===== src/rtl/cipher_pkg.sv =====
// Shared types and constants for the cipher sequencer: FSM state encoding,
// command opcodes, key/warm-up sizing and the keystream combine function.
package cipher_pkg;

  typedef enum logic [1:0] {
    ST_IDLE = 2'b00,
    ST_KEY  = 2'b01,
    ST_WARM = 2'b10,
    ST_RUN  = 2'b11
  } state_e;

  typedef enum logic [1:0] {
    OP_NOP      = 2'b00,
    OP_LOAD_KEY = 2'b01,
    OP_START    = 2'b10,
    OP_ABORT    = 2'b11
  } cmd_op_e;

  localparam int KEY_BYTES    = 4;
  localparam int WARMUP_STEPS = 16;

  localparam int KEY_CNT_W  = $clog2(KEY_BYTES);
  localparam int WARM_CNT_W = $clog2(WARMUP_STEPS);

  // Terminal counts: the counters start at zero, so the last step is N-1.
  localparam logic [KEY_CNT_W-1:0]  KEY_LAST  = KEY_CNT_W'(KEY_BYTES - 1);
  localparam logic [WARM_CNT_W-1:0] WARM_LAST = WARM_CNT_W'(WARMUP_STEPS - 1);

  // Stream cipher combine; XOR makes encrypt and decrypt the same operation.
  function automatic logic [7:0] apply_keystream(input logic [7:0] data,
                                                 input logic [7:0] ks);
    return data ^ ks;
  endfunction

endpackage


===== src/rtl/cipher_out_buf.sv =====
// One-entry output register with valid/ready hold. The entry holds while
// valid_o & ~ready_i, and can be refilled in the same cycle it drains so a
// continuously ready consumer sees one byte per cycle. ena=0 freezes it.
module cipher_out_buf
  import cipher_pkg::*;
(
  input  logic       clk,
  input  logic       rst_n,
  input  logic       ena,
  input  logic       clr_i,
  input  logic       load_i,
  input  logic [7:0] data_i,
  input  logic       ready_i,
  output logic [7:0] data_o,
  output logic       valid_o,
  output logic       can_load_o
);

  logic [7:0] data_q, data_d;
  logic       valid_q, valid_d;

  // Next-state: clear beats load, load beats drain; nothing moves while disabled.
  always_comb begin
    data_d  = data_q;
    valid_d = valid_q;
    if (ena) begin
      if (clr_i) begin
        valid_d = 1'b0;
      end else if (load_i) begin
        data_d  = data_i;
        valid_d = 1'b1;
      end else if (valid_q && ready_i) begin
        valid_d = 1'b0;
      end else begin
        valid_d = valid_q;
      end
    end else begin
      valid_d = valid_q;
    end
  end

  // Entry register with asynchronous reset to empty.
  always_ff @(posedge clk or negedge rst_n) begin
    if (!rst_n) begin
      data_q  <= 8'h00;
      valid_q <= 1'b0;
    end else begin
      data_q  <= data_d;
      valid_q <= valid_d;
    end
  end

  assign data_o     = data_q;
  assign valid_o    = valid_q;
  assign can_load_o = ~valid_q | ready_i;

endmodule


===== src/rtl/cipher_sequencer.sv =====
// Cipher sequencer: loads a 4-byte key into an external keystream core,
// warms the core up for 16 steps, then XORs a byte stream with the keystream.
// ks_load/ks_step/ks_seed are decoded from state and the current handshakes
// so the core sees them in the same cycle the byte is accepted.
module cipher_sequencer
  import cipher_pkg::*;
(
  input  logic        clk,
  input  logic        rst_n,
  input  logic        ena,
  input  logic        cmd_valid,
  input  logic [1:0]  cmd_op,
  output logic        cmd_ready,
  input  logic [7:0]  din,
  input  logic        din_valid,
  output logic        din_ready,
  output logic [7:0]  dout,
  output logic        dout_valid,
  input  logic        dout_ready,
  output logic        ks_load,
  output logic [7:0]  ks_seed,
  output logic        ks_step,
  input  logic [7:0]  ks_byte,
  output logic        busy,
  output logic [15:0] byte_cnt
);

  state_e                state_q, state_d;
  logic [KEY_CNT_W-1:0]  key_cnt_q, key_cnt_d;
  logic [WARM_CNT_W-1:0] warm_cnt_q, warm_cnt_d;
  logic                  key_loaded_q, key_loaded_d;
  logic [15:0]           byte_cnt_q, byte_cnt_d;

  cmd_op_e    op_s;
  logic       cmd_fire_s;
  logic       din_fire_s;
  logic       ks_load_s;
  logic       ks_step_s;
  logic       ob_load_s;
  logic       ob_clr_s;
  logic       ob_can_load_s;
  logic [7:0] cipher_s;

  assign op_s       = cmd_op_e'(cmd_op);
  assign cmd_ready  = (state_q == ST_IDLE) || (state_q == ST_RUN);
  assign din_ready  = (state_q == ST_KEY) || ((state_q == ST_RUN) && ob_can_load_s);
  assign cmd_fire_s = ena && cmd_valid && cmd_ready;
  assign din_fire_s = ena && din_valid && din_ready;
  assign cipher_s   = apply_keystream(din, ks_byte);

  // Next-state, counters and strobes; every transition is qualified by ena via the fire terms.
  always_comb begin
    state_d      = state_q;
    key_cnt_d    = key_cnt_q;
    warm_cnt_d   = warm_cnt_q;
    key_loaded_d = key_loaded_q;
    byte_cnt_d   = byte_cnt_q;
    ks_load_s    = 1'b0;
    ks_step_s    = 1'b0;
    ob_load_s    = 1'b0;
    ob_clr_s     = 1'b0;

    case (state_q)
      ST_IDLE: begin
        if (cmd_fire_s) begin
          case (op_s)
            OP_LOAD_KEY: begin
              state_d      = ST_KEY;
              key_cnt_d    = '0;
              key_loaded_d = 1'b0;
              byte_cnt_d   = 16'h0000;
            end
            OP_START: begin
              if (key_loaded_q) begin
                state_d = ST_RUN;
              end else begin
                state_d = ST_IDLE;
              end
            end
            default: begin
              state_d = ST_IDLE;
            end
          endcase
        end else begin
          state_d = ST_IDLE;
        end
      end

      ST_KEY: begin
        if (din_fire_s) begin
          ks_load_s = 1'b1;
          if (key_cnt_q == KEY_LAST) begin
            state_d    = ST_WARM;
            warm_cnt_d = '0;
          end else begin
            key_cnt_d = key_cnt_q + 1'b1;
          end
        end else begin
          state_d = ST_KEY;
        end
      end

      ST_WARM: begin
        if (ena) begin
          ks_step_s = 1'b1;
          if (warm_cnt_q == WARM_LAST) begin
            state_d      = ST_IDLE;
            key_loaded_d = 1'b1;
          end else begin
            warm_cnt_d = warm_cnt_q + 1'b1;
          end
        end else begin
          state_d = ST_WARM;
        end
      end

      ST_RUN: begin
        // ABORT wins over a byte accepted in the same cycle: that byte is dropped.
        if (cmd_fire_s && (op_s == OP_ABORT)) begin
          state_d  = ST_IDLE;
          ob_clr_s = 1'b1;
        end else if (din_fire_s) begin
          ks_step_s  = 1'b1;
          ob_load_s  = 1'b1;
          byte_cnt_d = byte_cnt_q + 16'd1;
        end else begin
          state_d = ST_RUN;
        end
      end

      default: begin
        state_d = ST_IDLE;
      end
    endcase
  end

  // State and counter registers; reset discards any partial key, warm-up or run.
  always_ff @(posedge clk or negedge rst_n) begin
    if (!rst_n) begin
      state_q      <= ST_IDLE;
      key_cnt_q    <= '0;
      warm_cnt_q   <= '0;
      key_loaded_q <= 1'b0;
      byte_cnt_q   <= 16'h0000;
    end else begin
      state_q      <= state_d;
      key_cnt_q    <= key_cnt_d;
      warm_cnt_q   <= warm_cnt_d;
      key_loaded_q <= key_loaded_d;
      byte_cnt_q   <= byte_cnt_d;
    end
  end

  cipher_out_buf u_out_buf (
    .clk        (clk),
    .rst_n      (rst_n),
    .ena        (ena),
    .clr_i      (ob_clr_s),
    .load_i     (ob_load_s),
    .data_i     (cipher_s),
    .ready_i    (dout_ready),
    .data_o     (dout),
    .valid_o    (dout_valid),
    .can_load_o (ob_can_load_s)
  );

  assign ks_load  = ks_load_s;
  assign ks_step  = ks_step_s;
  // Seed is only meaningful alongside ks_load; it reads zero otherwise.
  assign ks_seed  = ks_load_s ? din : 8'h00;
  assign busy     = (state_q != ST_IDLE);
  assign byte_cnt = byte_cnt_q;

endmodule


===== config.mk =====
export PLATFORM = asap7
export DESIGN_NAME = cipher_sequencer
export DESIGN_NICKNAME = d
export VERILOG_FILES = /design/src/rtl/cipher_pkg.sv /design/src/rtl/cipher_out_buf.sv /design/src/rtl/cipher_sequencer.sv
export SDC_FILE = /design/constraint.sdc
export NUM_CORES = 1
export LEC_CHECK = 0
export BUFFER_PORTS_ARGS = -buffer_cell BUFx3_ASAP7_75t_R
export CAP_MARGIN = 20
export CORE_MARGIN = 1
export CORE_UTILIZATION = 54
export CORNER = BC
export DETAILED_ROUTE_END_ITERATION = 10
export PLACE_DENSITY = 0.91
export SLEW_MARGIN = 10
export SYNTH_ARGS = -nofsm -noshare
export SYNTH_HDL_FRONTEND = slang
export SYNTH_SLANG_ARGS = --single-unit

===== constraint.sdc =====
# times in ps, capacitances in fF
create_clock -name clk -period 225 [get_ports clk]
set_input_delay 45 -clock clk [delete_from_list [all_inputs] [get_ports clk]]
set_output_delay 45 -clock clk [all_outputs]
set_load 0.5 [all_outputs]

# Word level (Yosys, flattened, before mapping)
# Cells that the tools add are included.
# Widths: inputs -> output; s select.
# totals
in_bits	24
output_inout_bits	38
mem_count	0
mem_bits_rw	0
regBits	34
latchBits	0
wordCells	100
rom_bits	0
# op_classes
magnitude_cmp	0
div	0
n_reduce_logical	23
bitwise_logic	4
mul	0
n_addsub	3
mux	42
n_eq_ne	21
shifts	0
# ops
operator	n
$mux 16	4
$pmux 16 s2	1
$mux 2	12
$reduce_and 5->1	4
$add 16x1->16 const B	1
$mux 4	4
$ne 2x2->1 const B	8
$mux 1	14
$eq 2x2->1 const B	5
$reduce_bool 2->1	5
$mux 8	1
$pmux 2 s2	2
$pmux 2 s4	1
$pmux 4 s2	1
$xor 8x8->8	1
$logic_and 1x1->1	7
$ne 3x2->1 const B	2
$reduce_and 3->1	2
$add 4x1->4 const B	1
$eq 2x1->1 const B	2
$eq 4x4->1 const B	1
$ne 2x1->1 const B	2
$pmux 1 s2	2
$ne 3x3->1 const B	1
other kinds (7)	9

# Longest topological paths before layout
# depth
word_depth	10
ltp_mapped	7
depth_no_buf	5

# Cells and area by module
# Synthesis repeated with hierarchy kept, for this count alone.
# hier_totals
hier_cells	243
area_unflattened_um2	33.665
# modules_own_cells
mod	cells_per_inst	area_each_um2	instances
cipher_sequencer	201	27.104	1
cipher_out_buf	42	6.561	1

# Worst setup path after synthesis
# OpenSTA, ideal clock, no wires.
# synth_timing
kind	reg2out
from	register state_q[0]
to	output ks_step
path_slack_ps	8.3
required_ps	180.0
stages_incl_launch_ff	6
t_arrival_ps	171.7
cell_sequence	DFFASRHQNx1 > OR2x2 > OR4x1 > BUFx3 > BUFx2 > NAND2x1
# synth_between
elab_chain_cells	7
word_cells_on_any_way	13
classes_between	eq/ne: 3; mux: 3; reduce/logical: 7
# synth_lines
element	line	source
start: declaration	cipher_sequencer.sv:28	state_e state_q, state_d;
start signal: assignment	cipher_sequencer.sv:146	state_q <= state_d;
$eq 2x2->1	cipher_sequencer.sv:45, cipher_sequencer.sv:46, cipher_sequencer.sv:63	
$logic_and 1x1->1	cipher_sequencer.sv:46	assign din_ready = (state_q == ST_KEY) || ((state_q == ST_RUN) && ob_can_load_s);
$logic_or 1x1->1	cipher_sequencer.sv:46	
$logic_and 1x1->1	cipher_sequencer.sv:48	assign din_fire_s = ena && din_valid && din_ready;
$mux 1	cipher_sequencer.sv:122	end else if (din_fire_s) begin
$mux 1	cipher_sequencer.sv:119	if (cmd_fire_s && (op_s == OP_ABORT)) begin
$pmux 1 s2 (*)	cipher_sequencer.sv:63	case (state_q)
end: declaration	cipher_sequencer.sv:22	output logic ks_step,
# Mark *: on every way between the ends. The rest lies on a longest branch, timed or not.

# Worst setup path after layout
# layout_timing
from	register state_q[0]
to	output ks_seed[4]
# layout_between
elab_chain_cells	7
word_cells_on_any_way	8
classes_between	eq/ne: 2; mux: 3; reduce/logical: 3
# layout_lines
element	line	source
$eq 2x2->1	cipher_sequencer.sv:46	
$logic_and 1x1->1	cipher_sequencer.sv:46	
$logic_or 1x1->1	cipher_sequencer.sv:46	
$logic_and 1x1->1	cipher_sequencer.sv:48	
$mux 1	cipher_sequencer.sv:90	if (din_fire_s) begin
$mux 1 (*)	cipher_sequencer.sv:63	
$mux 8 (*)	cipher_sequencer.sv:170	assign ks_seed = ks_load_s ? din : 8'h00;
end: declaration	cipher_sequencer.sv:21	output logic [7:0] ks_seed,
# Marked as above.

==> flow_summary.json <==
{
  "fin_crit_ps": 224,
  "status": "completed",
  "synth_area_um2": 30.7,
  "drtIter0Drc": 49,
  "ant_nets": 0,
  "skew_ps": 3.30,
  "htree_levels": 2,
  "fin_setup_tns_ps": 0,
  "grt_usage_pct": 9.23,
  "vias": 2515,
  "setup_viol_count_final": 0,
  "synth-xor-area-share_pct": 4.18,
  "wl_um": 645,
  "hold_viol": 0,
  "cts_hold_buffers": 0,
  "synth_comb_area_leader": "simple AND/OR/NAND/NOR gates",
  "drc": 0,
  "clk_pin_slew_ps": 22,
  "worst_pin_slew_ps": 76.8,
  "dieArea_um2": 91.0,
  "sw_frac_of_total_pct": 36.3,
  "synth_adder_area_share_pct": 0,
  "power_frac_seq_pct": 38.4,
  "arrival_ps": 179,
  "hold_path.class": "in2async",
  "pin_count": 62,
  "cts_made_buffers": 5,
  "holdWs_ps": 14.2,
  "fin_crit_sh_pct": 99.6,
  "power_mw": 1.12,
  "clk_latency_ps": 37,
  "die_y_um": 9.54,
  "ctsLongestPathBuffers": 2,
  "die_x_um": 9.54,
  "portBuffers": 61,
  "grt_pass1_vias": 2403,
  "utilization_pct": 73.0,
  "synthesis.instances": 234,
  "root_buffer": "BUFx2",
  "cap_violations": 0,
  "core-area_um2": 54.7,
  "p_sw_mw": 0.407,
  "crit_path_start_kind": "flop",
  "power_leakage_nw": 21.7,
  "ys_ff_latch": 34,
  "grt_max_degree": 35,
  "synth_simple_gate_area_share_pct": 23.6,
  "drtPass1Iterations": 4,
  "vias_per_cell": 6.42,
  "crit_required_ps": 180,
  "rows": 27,
  "drive_gt1_share_pct": 42.9,
  "cts_sinks": 34,
  "wl_per_cell_um": 1.65,
  "synth-async-reset-ratio_pct": 100,
  "critPathCaptureType": "output pin",
  "critPathMaxFanout": 10,
  "antenna_cells": 0,
  "powerDensity_nw_per_um2": 28100,
  "max_freq_mhz": 4460,
  "synth_seq_area_share_pct": 42.0,
  "clock_power_share_pct": 10.0,
  "area_delta_synth_final_pct": 30.1,
  "tritoncts": "done",
  "share_comb_of_total_power_pct": 51.5,
  "rsz0062_at_grt": "yes",
  "overflow": 0,
  "worst-r2r-cell-count": 5,
  "rr_endpoint": "byte_cnt[11]",
  "ys.flop_type": "DFFASRHQNx1",
  "place.gp.congestion": 0.559,
  "nNetsFinal": 362,
  "critical_path_class": "reg2out",
  "detailedPlacementHpwl_um": 517,
  "grt_pass1_wl_um": 1060,
  "r2r_setup_slack_ps": 5,
  "synth_compound_area_share_pct": 22.3,
  "start_util_pct": 56.1,
  "r2r-start": "byte_cnt[1]",
  "synth_cell_types": 30,
  "slew_violations": 0,
  "syn_avg_cell_area_um2": 0.131,
  "power.internal_mw": 0.713,
  "ir_drop_mv": 6.34,
  "ys_warn_count": 1,
  "slew_headroom_pct": 76.0
}
[how the worst max path moves through the flow]
stage,cells after the start,to,from,slack (ps)
after floorplan,5,ks_step,state_q[0],8
after global placement,5,byte_cnt[11],byte_cnt[1],16
after detailed placement,5,byte_cnt[11],byte_cnt[1],12
after CTS,4,ks_step,state_q[0],0.4
after global routing,5,ks_seed[0],state_q[0],-4
final,5,ks_seed[4],state_q[0],0.9
[cell type report]
type / instances / area (µm²)
clock buffers: 7 / 0.510
fillers: 289 / 14.8
inverters: 40 / 1.76
multi-input cells: 151 / 15.4
flip-flops and latches: 34 / 12.9
well taps: 54 / 1.57
tie cells: 34 / 1.49
repair buffers: 72 / 6.30
[critical path, cell delays in order (launching register included)]
cell and delay, ps:
DFFASRHQNx1 46, BUFx3 21, INVx2 7, AND4x2 36, AND2x2 18, BUFx3 12
[logic make-up (layout without fill, tap and decap cells)]
logic type,after synthesis,after routing
AO/OA/AOI/OAI,65,65
other,1,34
flip-flops,34,34
AND/OR/NAND/NOR,78,78
buffers and inverters,48,119
XOR/XNOR,8,8
[cell usage in the layout (no fill, tap or decap), drive strengths merged, types with 8 or more instances in the layout]
| master | instances |
|---|---|
| NOR2 | 10 |
| XOR2 | 8 |
| OR2 | 15 |
| OR3 | 13 |
| AND2 | 12 |
| BUF | 79 |
| OR4 | 8 |
| AO21 | 20 |
| DFFASRHQN | 34 |
| INV | 40 |
| OAI21 | 12 |
| TIEHI | 34 |
| OA21 | 22 |
[routing by layer]
metal | share of wire (%) | GRT usage (%) | up-vias | wire length, µm
M5 | 5.0 | 3.17 | 0 | 32
M7 | 0 | 0 | - | 0
M2 | 30 | 17.8 | 1314 | 192
M6 | 0 | 0 | 0 | 0
M4 | 11 | 3.49 | 48 | 73
M1 | - | - | 957 | -
M3 | 54 | 20.3 | 196 | 347
[per-stage QoR]
stage | setup slack [ps] | instance area, µm² | cells
after CTS | 0.391 | 39.9 | 392
after floorplan | 8.28 | 32.1 | 267
after global routing | -4.35 | 39.9 | 392
after global placement | 16.3 | 39.3 | 384
final | 0.897 | 39.9 | 392
after detailed placement | 12.2 | 39.3 | 384
[state kept, by name, summed over array words and instances (netlist names)]
name               count
state_q                2
u_out_buf.data_o       8
u_out_buf.valid_o      1
key_cnt_q              2
warm_cnt_q             4
key_loaded_q           1
byte_cnt              16
[repair_timing]
action,4_1_cts,5_1_grt
endpoints found under the hold margin,0,0
pin swaps,8,2
setup endpoints to repair,9,9
gates resized for setup,3,0
setup buffers,1,0
cloned,0,0
[cells in the mapped netlist, types with 2 or more instances]
master / number / share of area [%]
AND2x2: 12 / 3.4
AND3x1: 6 / 1.7
AND4x1: 5 / 1.7
AO21x1: 19 / 5.4
AOI21x1: 3 / 1.1
BUFx2: 4 / 0.95
BUFx3: 4 / 1.1
DFFASRHQNx1: 34 / 42
INVx1: 40 / 5.7
NAND2x1: 4 / 1.1
NOR2x1: 10 / 2.9
OA211x2: 2 / 0.76
OA21x2: 22 / 7.3
OAI21x1: 12 / 4.6
OR2x2: 15 / 4.3
OR3x1: 13 / 3.7
OR4x1: 8 / 2.7
OR5x1: 2 / 0.76
XOR2x2: 8 / 4.2
[power groups by stage]
stage	logic (mW)	clock network, mW	registers [mW]
4_1_cts	0.579	0.113	0.430
2_1_floorplan	0.363	0	0.434
3_5_place_dp	0.574	0	0.436
3_3_place_gp	0.567	0	0.433
6_report	0.577	0.113	0.430
5_1_grt	0.604	0.120	0.437
Note: power is estimated with default switching activity, not from simulation.
